### src/rtl/hera_ram_arb.sv
//------------------------------------------------------------------------------
// Module   : hera_ram_arb
// Brief    : Core/debug arbiter for the single-port HERA data RAM, with
//            debug starvation guard and debug lock mode.
// Revision : 1.0  initial release
//------------------------------------------------------------------------------
`default_nettype none

module hera_ram_arb #(
  parameter int ADDR_W       = 11,
  parameter int DATA_W       = 16,
  parameter int DBG_MAX_WAIT = 4
) (
  input  logic              clk,
  input  logic              rst,
  input  logic              core_req_i,
  input  logic              core_we_i,
  input  logic [ADDR_W-1:0] core_addr_i,
  input  logic [DATA_W-1:0] core_wdata_i,
  output logic              core_stall_o,
  output logic              core_rvalid_o,
  output logic [DATA_W-1:0] core_rdata_o,
  input  logic              dbg_req_i,
  input  logic              dbg_we_i,
  input  logic [ADDR_W-1:0] dbg_addr_i,
  input  logic [DATA_W-1:0] dbg_wdata_i,
  input  logic              dbg_lock_i,
  output logic              dbg_gnt_o,
  output logic              dbg_rvalid_o,
  output logic [DATA_W-1:0] dbg_rdata_o,
  output logic [ADDR_W-1:0] ram_addr_o,
  output logic [DATA_W-1:0] ram_data_o,
  output logic              ram_wren_o,
  input  logic [DATA_W-1:0] ram_q_i
);

  localparam logic [0:0] S_NORM   = 1'b0;
  localparam logic [0:0] S_LOCK   = 1'b1;
  localparam logic [3:0] MAX_WAIT = 4'(DBG_MAX_WAIT);

  logic [0:0] state_q, state_d;
  logic [3:0] wait_cnt_q, wait_cnt_d;
  logic       rd_vld_q, rd_vld_d;
  logic       rd_dbg_q, rd_dbg_d;
  logic       sel_dbg, sel_core;

  // Grants are suppressed entirely while reset is held.
  always_comb begin
    sel_dbg  = 1'b0;
    sel_core = 1'b0;
    if (!rst) begin
      if (state_q == S_LOCK) begin
        sel_dbg = dbg_req_i;
      end else begin
        sel_dbg  = dbg_req_i & (~core_req_i | (wait_cnt_q == MAX_WAIT));
        sel_core = core_req_i & ~sel_dbg;
      end
    end
  end

  assign dbg_gnt_o    = sel_dbg;
  assign core_stall_o = core_req_i & ~sel_core;
  assign ram_addr_o   = sel_dbg ? dbg_addr_i  : core_addr_i;
  assign ram_data_o   = sel_dbg ? dbg_wdata_i : core_wdata_i;
  assign ram_wren_o   = (sel_dbg & dbg_we_i) | (sel_core & core_we_i);

  always_comb begin
    wait_cnt_d = wait_cnt_q;
    if (!dbg_req_i || sel_dbg) begin
      wait_cnt_d = 4'd0;
    end else if (wait_cnt_q != MAX_WAIT) begin
      wait_cnt_d = wait_cnt_q + 4'd1;
    end
  end

  always_comb begin
    state_d = state_q;
    case (state_q)
      S_NORM:  if (sel_dbg && dbg_lock_i) state_d = S_LOCK;
      S_LOCK:  if (!dbg_lock_i)           state_d = S_NORM;
      default: state_d = S_NORM;
    endcase
  end

  assign rd_vld_d = (sel_dbg & ~dbg_we_i) | (sel_core & ~core_we_i);
  assign rd_dbg_d = sel_dbg;

  always_ff @(posedge clk) begin
    if (rst) begin
      state_q    <= S_NORM;
      wait_cnt_q <= 4'd0;
      rd_vld_q   <= 1'b0;
      rd_dbg_q   <= 1'b0;
    end else begin
      state_q    <= state_d;
      wait_cnt_q <= wait_cnt_d;
      rd_vld_q   <= rd_vld_d;
      rd_dbg_q   <= rd_dbg_d;
    end
  end

  // A read tag still pending when reset arrives must not surface.
  assign core_rvalid_o = rd_vld_q & ~rd_dbg_q & ~rst;
  assign dbg_rvalid_o  = rd_vld_q &  rd_dbg_q & ~rst;
  assign core_rdata_o  = ram_q_i;
  assign dbg_rdata_o   = ram_q_i;

endmodule

`default_nettype wire
### config.mk
export PLATFORM = asap7
export DESIGN_NAME = hera_ram_arb
export DESIGN_NICKNAME = d
export VERILOG_FILES = /design/src/rtl/hera_ram_arb.sv
export SDC_FILE = /design/constraint.sdc
export NUM_CORES = 1
export LEC_CHECK = 0
export BUFFER_PORTS_ARGS = -buffer_cell BUFx2_ASAP7_75t_R
export CORE_MARGIN = 1
export CORE_UTILIZATION = 36
export CORNER = BC
export CTS_CLUSTER_DIAMETER = 30
export DETAILED_ROUTE_END_ITERATION = 7
export PLACE_DENSITY = 0.87
export SYNTH_ARGS = -nofsm -noshare
export SYNTH_HDL_FRONTEND = slang
export SYNTH_SLANG_ARGS = --single-unit
### constraint.sdc
# times in ps, capacitances in fF
create_clock -name clk -period 278 [get_ports clk]
set_input_delay 0 -clock clk [delete_from_list [all_inputs] [get_ports clk]]
set_output_delay 0 -clock clk [all_outputs]
set_load 3 [all_outputs]
==> impl_metrics.ini, run 1 <==
[synthesis]
synth_compound_area_share_pct = 44.37
syn_nets = 211
synth_top_area_cell = OA21x2
synth_fa_ha_area_share_pct = 0
yosysWarnings = 1
synth-seq-area-share_pct = 15.30
synth_comb_area_leader = compound AO/OA/AOI/OAI gates
syn-cell-area_sq_um = 13.34
netlist_instances = 134
ys_ff_latch = 7
yosysTopAreaCellShare_pct = 20.66
ys_types = 23
synth_simple_gate_area_share_pct = 11.04
synthXorXnorAreaFrac_pct = 2.404
syn_avg_cell_area_sq_um = 0.09956
ys_top_cells_by_area = OA21x2 (21%), AO21x1 (18%), BUFx2 (17%)

[drt]
wl_m3_um = 137
drc = 0
drt_first_pass_iters = 2
ant_nets = 0
drt-wirelength-per-cell_um = 1.519
num_vias = 1358
wl_m4_um = 50
totalWireLength_um = 363
drt-initial-drc-count = 23
wl_m2_um = 127
vias_per_cell = 5.682

[floorplan]
die_w_um = 8.087
core_sq_um = 35.93
initial_core_util_pct = 37.14
die_area_sq_um = 65.40
die_h_um = 8.087
row_count = 22
ios = 141

[placement]
hpwlAfterDp_um = 301.9
placed_area_sq_um = 18.33
io_buffers = 92
dp.cells = 231
gp_congestion = 0.5252
post-place-ws_ps = 96.59

[power_and_ir_drop]
finalPower_uw = 157.5
ir_worst_vdd_mv = 2.488
leakage_nw = 10.35
p_per_area_nw_per_um2 = 8328

[layout]
final_common_cell = BUFx2
final_cell_mix = BUFx2 (100), OA21x2 (27), AO21x1 (27), INVx1 (8), DFFHQNx1 (7)
antenna_cells = 0
layoutNonFillerInstCount = 239
drive_above_1_share_pct = 70.26
area_delta_synth_final_pct = 41.75
fin_nets = 273
stdcell_area_sq_um = 18.91

[clock_tree]
tritoncts = built
clock_sinks = 7
cts_setup_buffers = 0
clkLatencyLatePin_ps = 27
root_buffer = BUFx2
htreeDepth = 1
cts_max_path_buffers = 2
cts_buffers = 3
clk_pin_slew_ps = 11

[sta]
drv_slew = 0
slew_headroom_pct = 75.38
fmax_mhz = 4696
rsz0062_at_grt = false
tightest_slew_ps = 78.79
setup_tns_ps = 0
fin_ws_ps = 65.06
post-route-period-util_pct = 76.60
skew_ps = 1.122
hold_viol = 0
period_minus_slack_ps = 212.9
setup_viol = 0

[worst_hold_path]
hp-class = input pin to output pin
hp-start = ram_q_i[5]
whs_endpoint = core_rdata_o[5]
whs_path_depth = 0

[worst_setup_path]
reg2reg_slack_ps = 92
worstReg2RegStart = wait_cnt_q[0]
setup.worst_path.class = flop to output pin
crit_required_ps = 278
setup.worst_path.end_class = output pin
crit-reg2reg-capture = rd_vld_q
worstPathArrival_ps = 213
startpoint_type = flop
r2r_cells = 5
cp_max_fo = 30

[grt]
overflow = 0
grt_pass1_wl_um = 555
grt_pass1_vias = 1264
grt_max_degree = 32
track_usage_pct = 6.536

[flow_run]
drv_cap = 0

[run_status]
status = finished, final reports clean
## timing repair
action | in CTS | in global routing
gates resized for setup | 0 | 0
hold buffers | 4 | 0
endpoints found under the hold margin | 4 | 0
## power breakdown
part / switching (mW) / total [mW] / internal (mW)
clock network: 0.0137 / 0.0326 / 0.0189
registers: 0.00105 / 0.0403 / 0.0393
logic: 0.0369 / 0.0845 / 0.0477
total: 0.0516 / 0.157 / 0.106
## logic make-up after synthesis
logic type,after synthesis
buffers and inverters,50
XOR/XNOR,2
flip-flops,7
AO/OA/AOI/OAI,60
AND/OR/NAND/NOR,15
## final cells by class
cell class              instances  area, sq um
repair buffers                 98        7.173
inverters                       9       0.4082
flip-flops and latches          7        2.041
well taps                      44        1.283
fillers                       206        17.01
clock buffers                   4       0.2916
multi-input cells              77        7.713
## per-layer routing
layer | vias to the layer above | track usage [%] | part of all wire [%]
M7 | - | 0 | 0
M6 | 0 | 0.4985 | 0.55
M5 | 12 | 4.230 | 12
M4 | 83 | 3.713 | 14
M3 | 121 | 10.71 | 38
M2 | 592 | 13.57 | 35
M1 | 550 | - | -
## critical path, stage by stage (launching register included)
cell and delay (ps):
DFFHQNx1 52, NAND2x1 19, OA31x2 25, BUFx3 32, OA21x2 25, AO21x1 11
BUFx2 17
## how the worst max path moves through the flow
stage,startpoint,endpoint,slack (ps)
5_1_grt,wait_cnt_q[0],ram_wren_o,58
2_1_floorplan,wait_cnt_q[0],state_q,126
6_report,wait_cnt_q[0],ram_data_o[8],65
3_5_place_dp,wait_cnt_q[0],ram_addr_o[5],97
3_3_place_gp,wait_cnt_q[0],ram_addr_o[5],100
4_1_cts,wait_cnt_q[0],ram_wren_o,66
## synth_stat cells
cell type / number
AND2x4: 1
OA211x2: 1
OAI21x1: 1
XOR2x2: 2
AND5x1: 1
BUFx3: 8
BUFx2: 32
DFFHQNx1: 7
AO32x1: 2
AND2x2: 1
BUFx6f: 1
AO21x1: 27
AND4x1: 1
AND3x1: 4
INVx1: 8
NOR2x2: 1
OA31x2: 1
INVx2: 1
NAND2x1: 2
AOI21x1: 1
NOR2x1: 2
OR3x1: 2
OA21x2: 27
## through the flow
| stage | utilization (%) | hold slack [ps] |
|---|---|---|
| floorplan | - | 6.106 |
| global placement | 51.01 | 0.08937 |
| detailed placement | 51.01 | 0.08937 |
| CTS | 52.64 | 0.08937 |
| global route | 52.64 | 0.09985 |
| finish | 52.64 | 0.09061 |
## sequential cells by signal, summed over array words and instances (netlist names)
| signal | flops |
|---|---|
| rd_dbg_q | 1 |
| wait_cnt_q | 4 |
| state_q | 1 |
| rd_vld_q | 1 |
Power figures use the tool's default switching activity.
==> run 2, diff against run 1 <==
Settings changed: CORE_UTILIZATION 36 to 34, PLACE_DENSITY 0.87 to 0.83.
Clock period 278 ps to 210 ps, I/O delays scaled along.
==> impl_metrics.ini, run 2 (synthesis results as in run 1) <==
[power_and_ir_drop]
leakage_nw = 10.53
finalPower_uw = 210.8
p_per_area_nw_per_um2 = 11000
ir_worst_vdd_mv = 3.177

[clock_tree]
htreeDepth = 1
tritoncts = built
cts_buffers = 3
clk_pin_slew_ps = 11
cts_max_path_buffers = 2
clkLatencyLatePin_ps = 27
clock_sinks = 7
cts_setup_buffers = 0
root_buffer = BUFx2

[grt]
track_usage_pct = 6.608
overflow = 0
grt_pass1_wl_um = 576
grt_pass1_vias = 1387
grt_max_degree = 29

[layout]
area_delta_synth_final_pct = 43.60
fillCellCount = 227
antenna_cells = 0
largest-register = wait_cnt_q
drive_above_1_share_pct = 71.07
layoutNonFillerInstCount = 241
final_cell_mix = BUFx2 (100), OA21x2 (27), AO21x1 (27), INVx1 (8), DFFHQNx1 (6)
fin_nets = 275
largest_reg_flops = 4
final_common_cell = BUFx2

[worst_setup_path]
crit_family = compound AO/OA/AOI/OAI gates
startpoint_type = flop
slowest_delay_ps = 44
critical-path-slowest-cell = DFFHQNx1
crit_required_ps = 210
setup.worst_path.end_class = output pin
cp_max_fo = 14
worstPathCellList = AND2x4, OA31x2, BUFx3, OA21x2, AO21x1, BUFx2
timing.critical_path.buf_inv = 2
setup.worst_path.class = flop to output pin
worstPathArrival_ps = 203

[worst_hold_path]
hp-class = input pin to output pin

[drt]
drc = 0
ant_nets = 0
num_vias = 1402
drt_first_pass_iters = 4
drt-wirelength-per-cell_um = 1.573
totalWireLength_um = 379
drt-initial-drc-count = 14
vias_per_cell = 5.817

[sta]
rsz0062_at_grt = false
hold_viol = 0
skew_ps = 1.083
fmax_mhz = 4936
slew_headroom_pct = 83.71
setup_tns_ps = 0
tightest_slew_ps = 52.12
period_minus_slack_ps = 202.6
post-route-period-util_pct = 96.47
drv_slew = 0
setup_viol = 0

[flow_run]
drv_cap = 0

[placement]
dp.cells = 232
io_buffers = 92
hpwlAfterDp_um = 310.6
gp_congestion = 0.4995

[floorplan]
initial_core_util_pct = 36.17
die_w_um = 8.263
row_count = 22
ios = 141
die_area_sq_um = 68.28
die_h_um = 8.263
core_sq_um = 36.89

[run_status]
status = finished, final reports clean
==> run 2: metrics by stage <==
step	setup slack, ps	instance area [sq um]	hold WS [ps]	utilization (%)
floorplan	58.29	13.34	6.106	-
global placement	30.06	18.41	0.08937	49.92
detailed placement	29.41	18.41	0.08937	49.92
CTS	5.718	19.09	0.08937	51.74
global route	1.717	19.16	0.1099	51.94
finish	7.419	19.16	0.09075	51.94
==> run 2: final cells by class <==
type,instances,area [sq um],area share [%]
sequential,7,2.056,10.73
timing repair buffer,99,7.261,37.90
multi-input combinational,78,7.859,41.02
tap,44,1.283,6.697
clock buffer,4,0.2916,1.522
inverter,9,0.4082,2.131
==> run 2: worst reg2reg max path: cells and delay by family (launching register included) <==
| family | cells | stage delay [ps] |
|---|---|---|
| AOI/OAI and AO/OA | 2 | 60 |
| buffers and inverters | 1 | 14 |
| and+or+nand+nor | 2 | 40 |
| DFF | 1 | 51 |
==> run 2: repair_timing <==
action,in CTS,in global routing
cloned,1,0
hold endpoints to repair,4,0
pin swaps,1,0
endpoints found under the setup margin,1,12
gates resized for setup,0,2
hold buffers,4,0
==> run 2: path summary, 6_finish.rpt <==
kind	start	end	slack, ps	depth (start not counted)
max	state_q	ram_data_o[10]	7	6
min	ram_q_i[7]	dbg_rdata_o[7]	0.09	0
max reg2reg	wait_cnt_q[0]	rd_vld_q	41	5
min reg2reg	wait_cnt_q[0]	wait_cnt_q[0]	54	1
==> run 2: layer usage <==
| metal | vias up | global-route usage [%] | wire length [um] |
|---|---|---|---|
| M5 | 18 | 5.412 | 52 |
| M3 | 109 | 11.06 | 143 |
| M4 | 84 | 2.887 | 43 |
| M7 | - | 0 | 0 |
| M6 | 0 | 0.9718 | 4 |
| M1 | 555 | - | - |
| M2 | 636 | 13.02 | 135 |
==> run 2: power by group <==
part	switching, mW	internal [mW]	total (mW)
sequential	0.00137	0.0521	0.0534
clock	0.0185	0.0251	0.0436
combinational	0.0498	0.0639	0.114
==> run 3, diff against run 2 <==
Settings changed: ABC_AREA set to 1, CORE_UTILIZATION 34 to 40, PLACE_DENSITY 0.83 to 0.81.
==> impl_metrics.ini, run 3 <==
[run_status]
status = finished, final reports clean

[clock_tree]
clk_pin_slew_ps = 11
clkLatencyLatePin_ps = 27
cts_max_path_buffers = 2
htreeDepth = 1
root_buffer = BUFx2
cts.repair.resized = 0
tritoncts = built
cts_buffers = 3
clock_sinks = 7

[layout]
largest-register = wait_cnt_q
drive_above_1_share_pct = 47.90
stdcell_area_sq_um = 25.24
layoutNonFillerInstCount = 288
postLayoutCoreUtil_pct = 53.67
final_common_cell = BUFx2
largest_reg_flops = 4
fin_nets = 316
antenna_cells = 0
fillCellCount = 275
area_delta_synth_final_pct = 27.85
final_cell_mix = BUFx2 (102), NAND2x1 (36), NAND3x1 (30), OAI21x1 (28), INVx1 (10)

[floorplan]
die_w_um = 9.025
die_h_um = 9.025
ios = 141
initial_core_util_pct = 41.98
row_count = 25
core_sq_um = 47.02
die_area_sq_um = 81.45

[synthesis]
yosysTopAreaCellShare_pct = 24.37
synth_compound_area_share_pct = 18.32
syn_nets = 253
ys_types = 20
yosysWarnings = 1
syn_avg_cell_area_sq_um = 0.1122
ys.flop_type = DFFHQNx1
synth_common_cells = NAND2x1 (36), BUFx2 (33), NAND3x1 (30), OAI21x1 (28), INVx1 (10)
synthXorXnorAreaFrac_pct = 0.8124
ys_ff_latch = 7
synth_simple_gate_area_share_pct = 47.64
synth-seq-area-share_pct = 10.34
synth_top_area_cell = NAND3x1
netlist_instances = 176
syn-cell-area_sq_um = 19.74
synth_comb_area_leader = simple AND/OR/NAND/NOR gates
ys_top_cells_by_area = NAND3x1 (24%), OAI21x1 (17%), NAND2x1 (16%)
synthArstFlopShare_pct = 0
yosysMostFrequentCell = NAND2x1
synth_fa_ha_area_share_pct = 0

[worst_setup_path]
worstPathArrival_ps = 204
r2r_cells = 7
crit_required_ps = 210
setup.worst_path.class = flop to output pin
startpoint_type = flop
crit-reg2reg-capture = rd_vld_q
setup.worst_path.end_class = output pin
worstReg2RegStart = state_q
reg2reg_slack_ps = 48
cp_max_fo = 30

[sta]
rsz0062_at_grt = false
fin_ws_ps = 5.755
drv_slew = 0
period_minus_slack_ps = 204.2
holdWs_ps = 0.09057
hold_viol = 0
post-route-period-util_pct = 97.26
setup_tns_ps = 0
tightest_slew_ps = 92.23
setup_viol = 0
slew_headroom_pct = 71.18
skew_ps = 1.309
fmax_mhz = 4896

[power_and_ir_drop]
p_sw_uw = 98.35
p_int_uw = 134.8
p_per_area_nw_per_um2 = 9237
swShare_pct = 42.19
clkPwrFrac_pct = 18.7
finalPower_uw = 233.1
pwr-share-seq_pct = 22.8
leakage_nw = 14.37
combPwrFrac_pct = 58.5
ir_worst_vdd_mv = 2.278

[drt]
drt-wirelength-per-cell_um = 1.507
totalWireLength_um = 434
vias_per_cell = 5.597
num_vias = 1612
drc = 0
wl_m2_um = 146
drt-initial-drc-count = 38
wl_m3_um = 160
ant_nets = 0
wl_m4_um = 87
drt_first_pass_iters = 3

[grt]
overflow = 0
grt_max_degree = 31
grt_pass1_wl_um = 704
track_usage_pct = 6.709
grt_pass1_vias = 1651

[placement]
hpwlAfterDp_um = 369.7
gp_congestion = 0.5130
dp.cells = 278
placed_area_sq_um = 24.51
post-place-ws_ps = 46.39
io_buffers = 92

[flow_run]
drv_cap = 0

[worst_hold_path]
whs_endpoint = core_rdata_o[15]
whs_path_depth = 0
hp-class = input pin to output pin
hp-start = ram_q_i[15]
-- run 3: repair_timing --
action,4_1_cts,5_1_grt
hold endpoints to repair,2,0
setup buffers,0,0
hold buffers,6,0
-- run 3: routing by layer --
metal,up-vias,global-route usage (%)
M6,0,0.2525
M3,115,11.20
M5,9,3.762
M7,-,0
M2,754,13.51
M1,660,-
M4,74,4.740
-- run 3: worst max path at each step --
stage                  startpoint  slack [ps]             end  depth (start not counted)
detailed placement  wait_cnt_q[0]          46   ram_addr_o[3]                          7
floorplan           wait_cnt_q[0]          58   wait_cnt_q[0]                          6
global placement    wait_cnt_q[0]          50   ram_data_o[3]                          7
global route        wait_cnt_q[2]           3  ram_data_o[10]                          7
CTS                 wait_cnt_q[0]          16   ram_addr_o[3]                          7
finish              wait_cnt_q[2]           6   ram_data_o[3]                          7
-- run 3: logic make-up (layout without fill, tap and decap cells) --
kind of cell	count (synthesis)	in the layout
simple gates	80	80
buf+inv	57	119
compound gates	31	31
flops	7	7
xor+xnor	1	1
-- run 3: worst max-delay path, cell delays in order (launching register included) --
cell and delay [ps]:
DFFHQNx1 40, INVx1 14, NAND2x1 16, OAI21x1 11, BUFx6f 21, NAND3x1 24
NAND2x1 8, BUFx2 18
-- run 3: cell type report --
cell class / count / area [sq um] / area share (%)
multi-input combinational: 112 / 13.18 / 52.22
tap: 50 / 1.458 / 5.777
clock buffer: 4 / 0.2916 / 1.155
sequential: 7 / 2.041 / 8.088
inverter: 13 / 0.6561 / 2.600
timing repair buffer: 102 / 7.611 / 30.16
-- run 3: power groups by stage --
stage	Sequential, mW	Clock [mW]	Combinational (mW)
floorplan	0.0545	0	0.111
global placement	0.0545	0	0.134
detailed placement	0.0545	0	0.135
CTS	0.0531	0.0438	0.138
global route	0.0531	0.0459	0.143
finish	0.0531	0.0436	0.136
